<file path="config.mk">
export PLATFORM = asap7
export DESIGN_NAME = vedic_mult_pipe
export DESIGN_NICKNAME = d
export VERILOG_FILES = /design/src/rtl/vedic_mult_pipe_pkg.sv /design/src/rtl/vedic_mult_core.sv /design/src/rtl/vedic_mult_pipe.sv
export SDC_FILE = /design/constraint.sdc
export NUM_CORES = 1
export LEC_CHECK = 0
export ABC_AREA = 1
export BUFFER_PORTS_ARGS = -buffer_cell BUFx2_ASAP7_75t_R
export CORE_ASPECT_RATIO = 1.5
export CORE_MARGIN = 2
export CORE_UTILIZATION = 47
export CORNER = WC
export DETAILED_ROUTE_END_ITERATION = 8
export PLACE_DENSITY = 0.66
export REMOVE_ABC_BUFFERS = 1
export SKIP_CTS_REPAIR_TIMING = 1
export SLEW_MARGIN = 15
export SYNTH_ARGS = -nofsm -noshare
export SYNTH_HDL_FRONTEND = slang
export SYNTH_SLANG_ARGS = --single-unit
</file>
<file path="constraint.sdc">
# times in ps, capacitances in fF
create_clock -name clk -period 640 [get_ports clk]
set_clock_uncertainty 15 [all_clocks]
set_input_delay 128 -clock clk [delete_from_list [all_inputs] [get_ports clk]]
set_output_delay 128 -clock clk [all_outputs]
set_load 2 [all_outputs]
</file>
<file path="src/rtl/vedic_mult_pipe_pkg.sv">
// ----------------------------------------------------------------------------
// vedic_pkg
// Shared helpers for the pipelined Vedic multiplier:
//   MIN_WIDTH / MAX_WIDTH  legal operand width range
//   width_ok()             elaboration-time operand width legality check
//   csa3()                 single-bit 3:2 compressor, returns {sum, carry}
// Width-dependent types (HALF, s1_t) live in vedic_mult_pipe because a
// package cannot see the module's parameters.
// ----------------------------------------------------------------------------
package vedic_pkg;

    localparam int MIN_WIDTH = 4;
    localparam int MAX_WIDTH = 32;

    function automatic bit width_ok(input int w);
        return (w >= MIN_WIDTH) && (w <= MAX_WIDTH) && ((w & (w - 1)) == 0);
    endfunction

    function automatic logic [1:0] csa3(input logic a, input logic b, input logic c);
        return {a ^ b ^ c, (a & b) | (a & c) | (b & c)};
    endfunction

endpackage

</file>
<file path="src/rtl/vedic_mult_core.sv">
// ----------------------------------------------------------------------------
// vedic_mult_core
// Combinational N x N unsigned Urdhva-Tiryagbhyam multiplier. Recurses on
// operand halves down to a 2x2 leaf built from ANDs and half-adders.
// Ports:
//   a, b  in  N    operands
//   p     out 2*N  product
// ----------------------------------------------------------------------------
module vedic_mult_core #(
    parameter int N = 4
) (
    input  logic [N-1:0]   a,
    input  logic [N-1:0]   b,
    output logic [2*N-1:0] p
);

    if (N == 2) begin : g_leaf
        logic c1;
        // Cross terms a1b0 and a0b1 meet in a half-adder; its carry joins a1b1.
        assign p[0] = a[0] & b[0];
        assign p[1] = (a[1] & b[0]) ^ (a[0] & b[1]);
        assign c1   = (a[1] & b[0]) & (a[0] & b[1]);
        assign p[2] = (a[1] & b[1]) ^ c1;
        assign p[3] = (a[1] & b[1]) & c1;
    end else begin : g_split
        localparam int H = N / 2;
        logic [N-1:0] ll, hl, lh, hh;

        vedic_mult_core #(.N(H)) u_ll (.a(a[H-1:0]), .b(b[H-1:0]), .p(ll));
        vedic_mult_core #(.N(H)) u_hl (.a(a[N-1:H]), .b(b[H-1:0]), .p(hl));
        vedic_mult_core #(.N(H)) u_lh (.a(a[H-1:0]), .b(b[N-1:H]), .p(lh));
        vedic_mult_core #(.N(H)) u_hh (.a(a[N-1:H]), .b(b[N-1:H]), .p(hh));

        assign p = (2*N)'(ll) + ((2*N)'(hl) << H) + ((2*N)'(lh) << H)
                 + {hh, {N{1'b0}}};
    end

endmodule

</file>
<file path="src/rtl/vedic_mult_pipe.sv">
// ----------------------------------------------------------------------------
// vedic_mult_pipe
// Two-stage pipelined WIDTH x WIDTH -> 2*WIDTH Vedic multiplier with a
// valid/ready handshake on both sides, full throughput and back-pressure.
//   S1: four (WIDTH/2)^2 sub-products + tag (+ sign) registered.
//   S2: carry-save sum of the sub-products registered as out_p/out_tag.
// Optional feature macro: VEDIC_MULT_SIGNED_EN adds in_signed; when set the
// operands are two's complement (magnitudes multiplied, sign applied in S2).
// Ports:
//   clk, rst_n            clock, async active-low reset
//   flush                 synchronous drop of all in-flight operations
//   in_valid/in_ready     operand handshake; in_a, in_b, in_tag payload
//   in_signed             (macro only) signed operation select
//   out_valid/out_ready   result handshake; out_p, out_tag payload
//   busy                  any stage holds a valid operation
// ----------------------------------------------------------------------------
module vedic_mult_pipe
    import vedic_pkg::*;
#(
    parameter int WIDTH = 8,
    parameter int TAG_W = 4
) (
    input  logic               clk,
    input  logic               rst_n,
    input  logic               flush,
    input  logic               in_valid,
    output logic               in_ready,
    input  logic [WIDTH-1:0]   in_a,
    input  logic [WIDTH-1:0]   in_b,
    input  logic [TAG_W-1:0]   in_tag,
`ifdef VEDIC_MULT_SIGNED_EN
    input  logic               in_signed,
`endif
    output logic               out_valid,
    input  logic               out_ready,
    output logic [2*WIDTH-1:0] out_p,
    output logic [TAG_W-1:0]   out_tag,
    output logic               busy
);

    localparam int HALF = WIDTH / 2;
    localparam int PW   = 2 * WIDTH;

    if (!width_ok(WIDTH) || TAG_W < 1) begin : g_bad_param
        $error("vedic_mult_pipe: WIDTH must be a power of two in 4..32 and TAG_W >= 1");
    end

    typedef struct packed {
        logic [WIDTH-1:0] ll;
        logic [WIDTH-1:0] hl;
        logic [WIDTH-1:0] lh;
        logic [WIDTH-1:0] hh;
        logic [TAG_W-1:0] tag;
        logic             sign;
    } s1_t;

    logic s1_valid, s2_valid, s1_load, s2_load;
    s1_t  s1_d, s1_q;

    // ---------------- operand conditioning ----------------
    logic [WIDTH-1:0] op_a, op_b;
    logic             op_sign;

`ifdef VEDIC_MULT_SIGNED_EN
    // Magnitude of -2^(W-1) is 2^(W-1), which still fits W unsigned bits.
    assign op_a    = (in_signed && in_a[WIDTH-1]) ? -in_a : in_a;
    assign op_b    = (in_signed && in_b[WIDTH-1]) ? -in_b : in_b;
    assign op_sign = in_signed & (in_a[WIDTH-1] ^ in_b[WIDTH-1]);
`else
    assign op_a    = in_a;
    assign op_b    = in_b;
    assign op_sign = 1'b0;
`endif

    vedic_mult_core #(.N(HALF)) u_ll (.a(op_a[HALF-1:0]),     .b(op_b[HALF-1:0]),     .p(s1_d.ll));
    vedic_mult_core #(.N(HALF)) u_hl (.a(op_a[WIDTH-1:HALF]), .b(op_b[HALF-1:0]),     .p(s1_d.hl));
    vedic_mult_core #(.N(HALF)) u_lh (.a(op_a[HALF-1:0]),     .b(op_b[WIDTH-1:HALF]), .p(s1_d.lh));
    vedic_mult_core #(.N(HALF)) u_hh (.a(op_a[WIDTH-1:HALF]), .b(op_b[WIDTH-1:HALF]), .p(s1_d.hh));
    assign s1_d.tag  = in_tag;
    assign s1_d.sign = op_sign;

    // ---------------- handshake ----------------
    // flush masks both loads so nothing new enters while the pipe is cleared.
    assign s2_load   = ~flush & s1_valid & (~s2_valid | out_ready);
    assign in_ready  = ~flush & (~s1_valid | s2_load);
    assign s1_load   = in_valid & in_ready;
    assign out_valid = s2_valid;
    assign busy      = s1_valid | s2_valid;

    // ---------------- S2 carry-save reduction ----------------
    logic [PW-1:0] t_ll, t_hl, t_lh, t_hh;
    logic [PW-1:0] sum0, cy0, sum1, cy1, prod, prod_fin;

    // NOTE: every always_comb output gets a default first so no path can
    // leave it unassigned and infer a latch.
    always_comb begin
        t_ll = PW'(s1_q.ll);
        t_hl = PW'(s1_q.hl) << HALF;
        t_lh = PW'(s1_q.lh) << HALF;
        t_hh = {s1_q.hh, {WIDTH{1'b0}}};
        sum0 = '0;
        cy0  = '0;
        sum1 = '0;
        cy1  = '0;
        // Carries are written one bit up; the carry out of the top bit falls
        // outside mod 2^PW and is simply not formed.
        for (int i = 0; i < PW - 1; i++) begin
            {sum0[i], cy0[i+1]} = csa3(t_ll[i], t_hl[i], t_lh[i]);
        end
        sum0[PW-1] = t_ll[PW-1] ^ t_hl[PW-1] ^ t_lh[PW-1];
        for (int i = 0; i < PW - 1; i++) begin
            {sum1[i], cy1[i+1]} = csa3(sum0[i], cy0[i], t_hh[i]);
        end
        sum1[PW-1] = sum0[PW-1] ^ cy0[PW-1] ^ t_hh[PW-1];
        prod     = sum1 + cy1;
        prod_fin = s1_q.sign ? -prod : prod;
    end

    // ---------------- stage registers ----------------
    // NOTE: sequential state uses non-blocking assignments so every register
    // samples pre-edge values regardless of statement order.
    // NOTE: payload registers are reset too, so out_p/out_tag read 0 after
    // reset and no stale partial result can surface.
    always_ff @(posedge clk or negedge rst_n) begin
        if (!rst_n) begin
            s1_valid <= 1'b0;
            s2_valid <= 1'b0;
            s1_q     <= '0;
            out_p    <= '0;
            out_tag  <= '0;
        end else begin
            if (flush) begin
                s1_valid <= 1'b0;
                s2_valid <= 1'b0;
            end else begin
                s1_valid <= s1_load | (s1_valid & ~s2_load);
                s2_valid <= s2_load | (s2_valid & ~out_ready);
            end
            if (s1_load) s1_q <= s1_d;
            if (s2_load) begin
                out_p   <= prod_fin;
                out_tag <= s1_q.tag;
            end
        end
    end

endmodule

</file>
==> results_dict.tcl, run 1 <==
set metrics [dict create \
    initial_utilization 0.486 \
    nNetsFinal 709 \
    grt_max_degree 50 \
    regArea_um2 22.0 \
    path_buf_inv 2 \
    synth_seq_cells 58 \
    htree_levels 3 \
    std_cell_rows 53 \
    status "finished, final reports clean" \
    power_density_nw_per_um2 5260 \
    synth_top_area_share 0.325 \
    ys_warn_count 1 \
    nFillCells 814 \
    die_y_um 18.7 \
    clk_pin_slew_ps 32 \
    postRouteAntennaNets 0 \
    leakagePower_nw 705 \
    min_period_ps 612 \
    gp_congestion 0.536 \
    critPathCaptureType "flip-flop" \
    arrival_ps 655 \
    gr-total-overflow 0 \
    drive_gt1_frac 0.298 \
    required_ps 684 \
    cp_slowest_cell "DFFASRHQNx1" \
    final_util 0.570 \
    diodes 0 \
    most-common-layout-cells "INVx1 (99), BUFx2 (77), DFFASRHQNx1 (58), TIEHIx1 (58), NOR2x1 (54)" \
    wl_per_cell_um 1.53 \
    hold_ws_ps 50.8 \
    synth.avg_cell_area_um2 0.127 \
    clock-sinks 58 \
    cap_viol_max_count 0 \
    viasPerCell 5.74 \
    worst_pin_slew_ps 224 \
    die_x_um 13.8 \
    setup_violations 0 \
    crit_fanout 4 \
    wirelength_um 1170 \
    firstDrtPassIters 3 \
    numCtsBuffers 9 \
    layout_commonest_cell "INVx1" \
    vdd_drop_max_v 0.00199 \
    power_mw 0.417 \
    numPortBuffers 47 \
    dr_wl_m4_um 59 \
    drc 0 \
    cts_tree "built" \
    max_stage_delay_ps 111 \
    syn_area_um2 67.6 \
    area_delta_synth_final_pct 17.3 \
    coreArea_um2 139 \
    path_cells "XOR2x2, FAx1, BUFx3, XOR2x2, AND2x2, AND3x1, NAND2x1, INVx1, OAI21x1, AOI21x1, OAI21x1, NAND2x1" \
    path_class "flip-flop to flip-flop" \
    slew_headroom 0.300 \
    cts-root-buf "BUFx4" \
    m2Wirelength_um 424 \
    grt_pass1_vias 4443 \
    grt_pass1_wl_um 2040 \
    netlist_top_cells_area "DFFASRHQNx1 (33%), FAx1 (8.8%), XOR2x2 (8.1%)" \
    track_usage 0.0589 \
    critPathLaunchType "flip-flop" \
    synth_area_leader_cell "DFFASRHQNx1" \
    drt_iter0_drc 105 \
    die_area_um2 258 \
    slew_violations 0 \
    fmax_mhz 1630 \
    finalCritPeriodShare 0.956 \
    ys_types 30 \
    ctsLongestPathBuffers 2 \
    vias 4396 \
    ys_seq_area_frac 0.325 \
    hold_viol 0 \
    routed-wl-m3_um 659 \
    rsz0062_at_grt "false" \
    crit_family "XOR/XNOR gates" \
    hold_class "primary input to flip-flop" \
    multi_input_comb_area_um2 38.9 \
    io_pins 48 \
    synthCells 530 \
    clk_latency_ps 89 \
    dpl.hpwl_um 993 \
]
-- registers in the layout, summed over array words and instances, names as in the netlist --
register,cells
s1_q,36
out_p,16
s1_valid,1
out_tag,4
out_valid,1
-- worst paths after layout --
kind,start,endpoint,slack [ps],depth (start not counted)
max,s1_q[18],out_p[13],28,12
min,in_tag[1],s1_q[2],51,2
max reg2reg,s1_q[18],out_p[13],28,12
min reg2reg,out_p[11],out_p[11],66,1
max in group asynchronous,rst_n,out_p[4],413,2
min in group asynchronous,rst_n,out_p[0],53,1
-- synthesized netlist by cell type --
library cell	number
INVx1	99
DFFASRHQNx1	58
NOR2x1	54
NAND2x1	52
AO21x1	49
XOR2x2	34
FAx1	29
AND2x2	24
BUFx2	23
OAI21x1	19
AND3x1	18
AOI21x1	13
OA211x2	8
OA21x2	8
XNOR2x2	8
INVx2	5
MAJx2	4
NOR3x1	4
OA22x2	4
OAI22x1	3
BUFx3	2
NAND3x1	2
OR3x1	2
XOR2x1	2
AND2x4	1
AO22x1	1
BUFx6f	1
NAND2x2	1
OR2x2	1
TIEHIx1	1
-- logic make-up after synthesis --
family / share of synthesized area
AND/OR/NAND/NOR: 0.214
flip-flops: 0.325
adder cells (fa/ha/maj): 0.0954
buffers and inverters: 0.0980
XOR/XNOR: 0.105
other: 0.000647
AO/OA/AOI/OAI: 0.162
-- power breakdown --
| group | internal, mW | switching (mW) |
|---|---|---|
| registers | 0.100 | 0.0121 |
| logic | 0.114 | 0.120 |
| clock network | 0.0369 | 0.0331 |
-- cell type report --
| class | instances | area share |
|---|---|---|
| clock buffers | 12 | 0.0190 |
| clock inverters | 4 | 0.00478 |
| inverters | 104 | 0.0583 |
| multi-input cells | 341 | 0.491 |
| flip-flops and latches | 58 | 0.278 |
| well taps | 106 | 0.0390 |
| tie cells | 58 | 0.0320 |
| repair buffers | 83 | 0.0782 |
-- metrics by stage --
| stage | setup WS, ps | instances | cell area [µm²] | setup TNS, ps |
|---|---|---|---|---|
| 6_report | 28.3 | 766 | 79.2 | 0 |
| 5_1_grt | 6.02 | 766 | 79.2 | 0 |
| 4_1_cts | -52.4 | 760 | 78.7 | -178 |
| 3_5_place_dp | -49.8 | 744 | 76.9 | -184 |
| 3_3_place_gp | -27.8 | 744 | 76.9 | -69.7 |
| 2_1_floorplan | -55.7 | 561 | 68.1 | -219 |
-- metal layers --
metal | vias up | track usage | share of wire
M1 | 1745 | - | -
M2 | 2483 | 0.116 | 0.36
M3 | 137 | 0.136 | 0.56
M4 | 31 | 0.0117 | 0.050
M5 | 0 | 0.0189 | 0.024
M6 | 0 | 0 | 0
M7 | - | 0 | 0
No activity file was read; power rests on OpenSTA's default activity.
==> run 2: changes to the inputs <==
CELL_PAD_IN_SITES_DETAIL_PLACEMENT = 0   (was not set)
CELL_PAD_IN_SITES_GLOBAL_PLACEMENT = 2   (was not set)
CORE_UTILIZATION = 36   (was 47)
PLACE_DENSITY = 0.75   (was 0.66)
==> run 2 against run 1 <==
  * Global-route usage decreased by 0.84 points
  * Total power barely moved
  * First-iteration DRC count is 39% lower
  * Hold slack better by 0.45 ps
  * Setup slack improved by 15 ps
  * Cell area is 0.75% higher
  * Non-clock buffer count is 2 higher
  * Clock power barely moved
  * Routed wire length increased by 5.7%
  * Largest cell class unchanged
  * Highest routed layer unchanged
==> results_dict.tcl, run 2 (same netlist as run 1, synthesis figures left out) <==
set metrics [dict create \
    slew_violations 0 \
    path_buf_inv 1 \
    drt_iter0_drc 64 \
    hold_path_end "s1_q[2]" \
    ctsLongestPathBuffers 2 \
    cp_slowest_cell "DFFASRHQNx1" \
    leakagePower_nw 707 \
    critPathLaunchType "flip-flop" \
    cts_tree "built" \
    worst_pin_slew_ps 197 \
    grt_pass1_wl_um 2080 \
    hold_class "primary input to flip-flop" \
    layout_commonest_cell "INVx1" \
    reg_top3 "s1_q (36), out_p (16), out_tag (4)" \
    regMostFlops "s1_q" \
    fin_ws_ps 42.9 \
    clock-sinks 58 \
    power_density_nw_per_um2 5220 \
    most-common-layout-cells "INVx1 (99), BUFx2 (78), DFFASRHQNx1 (58), TIEHIx1 (58), NOR2x1 (54)" \
    die_area_um2 316 \
    setup_violations 0 \
    cts-root-buf "BUFx4" \
    viasPerCell 5.49 \
    r2r_slack_ps 43 \
    hold_viol 0 \
    grt_pass1_vias 4239 \
    dpl.hpwl_um 1050 \
    r2r_end "out_p[13]" \
    hold_ws_ps 51.3 \
    track_usage 0.0505 \
    post-place-ws_ps -44.3 \
    drc 0 \
    slew_headroom 0.383 \
    status "finished, final reports clean" \
    r2r-start "s1_q[19]" \
    std_cell_rows 61 \
    io_pins 48 \
    vdd_drop_max_v 0.00265 \
    crit_fanout 5 \
    worst-path-stages 11 \
    critPathCaptureType "flip-flop" \
    max_stage_delay_ps 112 \
    path_class "flip-flop to flip-flop" \
    drive_gt1_frac 0.301 \
    wirelength_um 1240 \
    wl_per_cell_um 1.58 \
    postRouteAntennaNets 0 \
    die_y_um 20.8 \
    finalCritPeriodShare 0.933 \
    area_delta_synth_final_pct 18.1 \
    path_cells "XOR2x2, FAx1, XOR2x2, AND2x2, AND3x1, NAND2x1, INVx1, OAI21x1, AOI21x1, OAI21x1, NAND2x1" \
    diodes 0 \
    numCtsBuffers 9 \
    clk_latency_ps 90 \
    arrival_ps 643 \
    cap_viol_max_count 0 \
    r2r_cells 11 \
    crit_family "XOR/XNOR gates" \
    numPortBuffers 47 \
    nFillCells 1032 \
    nNetsFinal 711 \
    coreArea_um2 183 \
    fmax_mhz 1670 \
    required_ps 686 \
    clk_pin_slew_ps 31 \
    firstDrtPassIters 4 \
    power_mw 0.417 \
    min_from "in_tag[1]" \
    htree_levels 3 \
    gp_congestion 0.549 \
    holdPathStages 2 \
    vias 4303 \
    die_x_um 15.2 \
    largest_reg_flops 36 \
    initial_utilization 0.369 \
    rsz0062_at_grt "false" \
    min_period_ps 597 \
    gr-total-overflow 0 \
    grt_max_degree 44 \
]
==> run 2: where the power goes <==
part           switching, mW  internal [mW]
Combinational          0.120          0.114
Sequential            0.0120          0.100
Clock                 0.0311         0.0387
==> run 2: routing by layer <==
metal | share of wire | wire, µm | up-vias | global-route usage
M1 | - | - | 1749 | -
M5 | 0.025 | 31 | 0 | 0.0149
M2 | 0.38 | 472 | 2410 | 0.104
M4 | 0.048 | 59 | 27 | 0.0128
M6 | 0 | 0 | 0 | 0
M3 | 0.54 | 675 | 117 | 0.112
M7 | 0 | 0 | - | 0
==> run 2: worst reg2reg max path, delay by kind of cell (launching register included) <==
kind,cells,stage delay [ps]
XOR/XNOR,2,144
AND/OR/NAND/NOR,4,121
flip-flops,1,112
adder cells (fa/ha/maj),1,97
AO/OA/AOI/OAI,3,57
buffers and inverters,1,24
==> run 2: final cells by class <==
| cell class | count | area [µm²] | share of cell area |
|---|---|---|---|
| multi-input cells | 341 | 38.9 | 0.487 |
| flip-flops and latches | 58 | 22.0 | 0.275 |
| repair buffers | 85 | 6.33 | 0.0793 |
| inverters | 104 | 4.62 | 0.0579 |
| well taps | 122 | 3.56 | 0.0446 |
| tie cells | 58 | 2.54 | 0.0318 |
| clock buffers | 13 | 1.65 | 0.0206 |
| clock inverters | 3 | 0.233 | 0.00292 |
==> run 2: worst max path at each step <==
stage	from	endpoint
after CTS	s1_q[24]	out_p[15]
after global routing	s1_q[19]	out_p[13]
after global placement	s1_q[24]	out_p[15]
after detailed placement	s1_q[24]	out_p[15]
after floorplan	s1_q[24]	out_p[15]
final	s1_q[19]	out_p[13]
==> run 2: stage by stage <==
step | TNS (ps) | utilization | area (µm²) | instances
finish | 0 | 0.436 | 79.8 | 784
global route | 0 | 0.436 | 79.8 | 784
CTS | -164 | 0.433 | 79.3 | 778
detailed placement | -170 | 0.423 | 77.4 | 762
global placement | -91.9 | 0.423 | 77.4 | 762
floorplan | -219 | - | 68.1 | 561
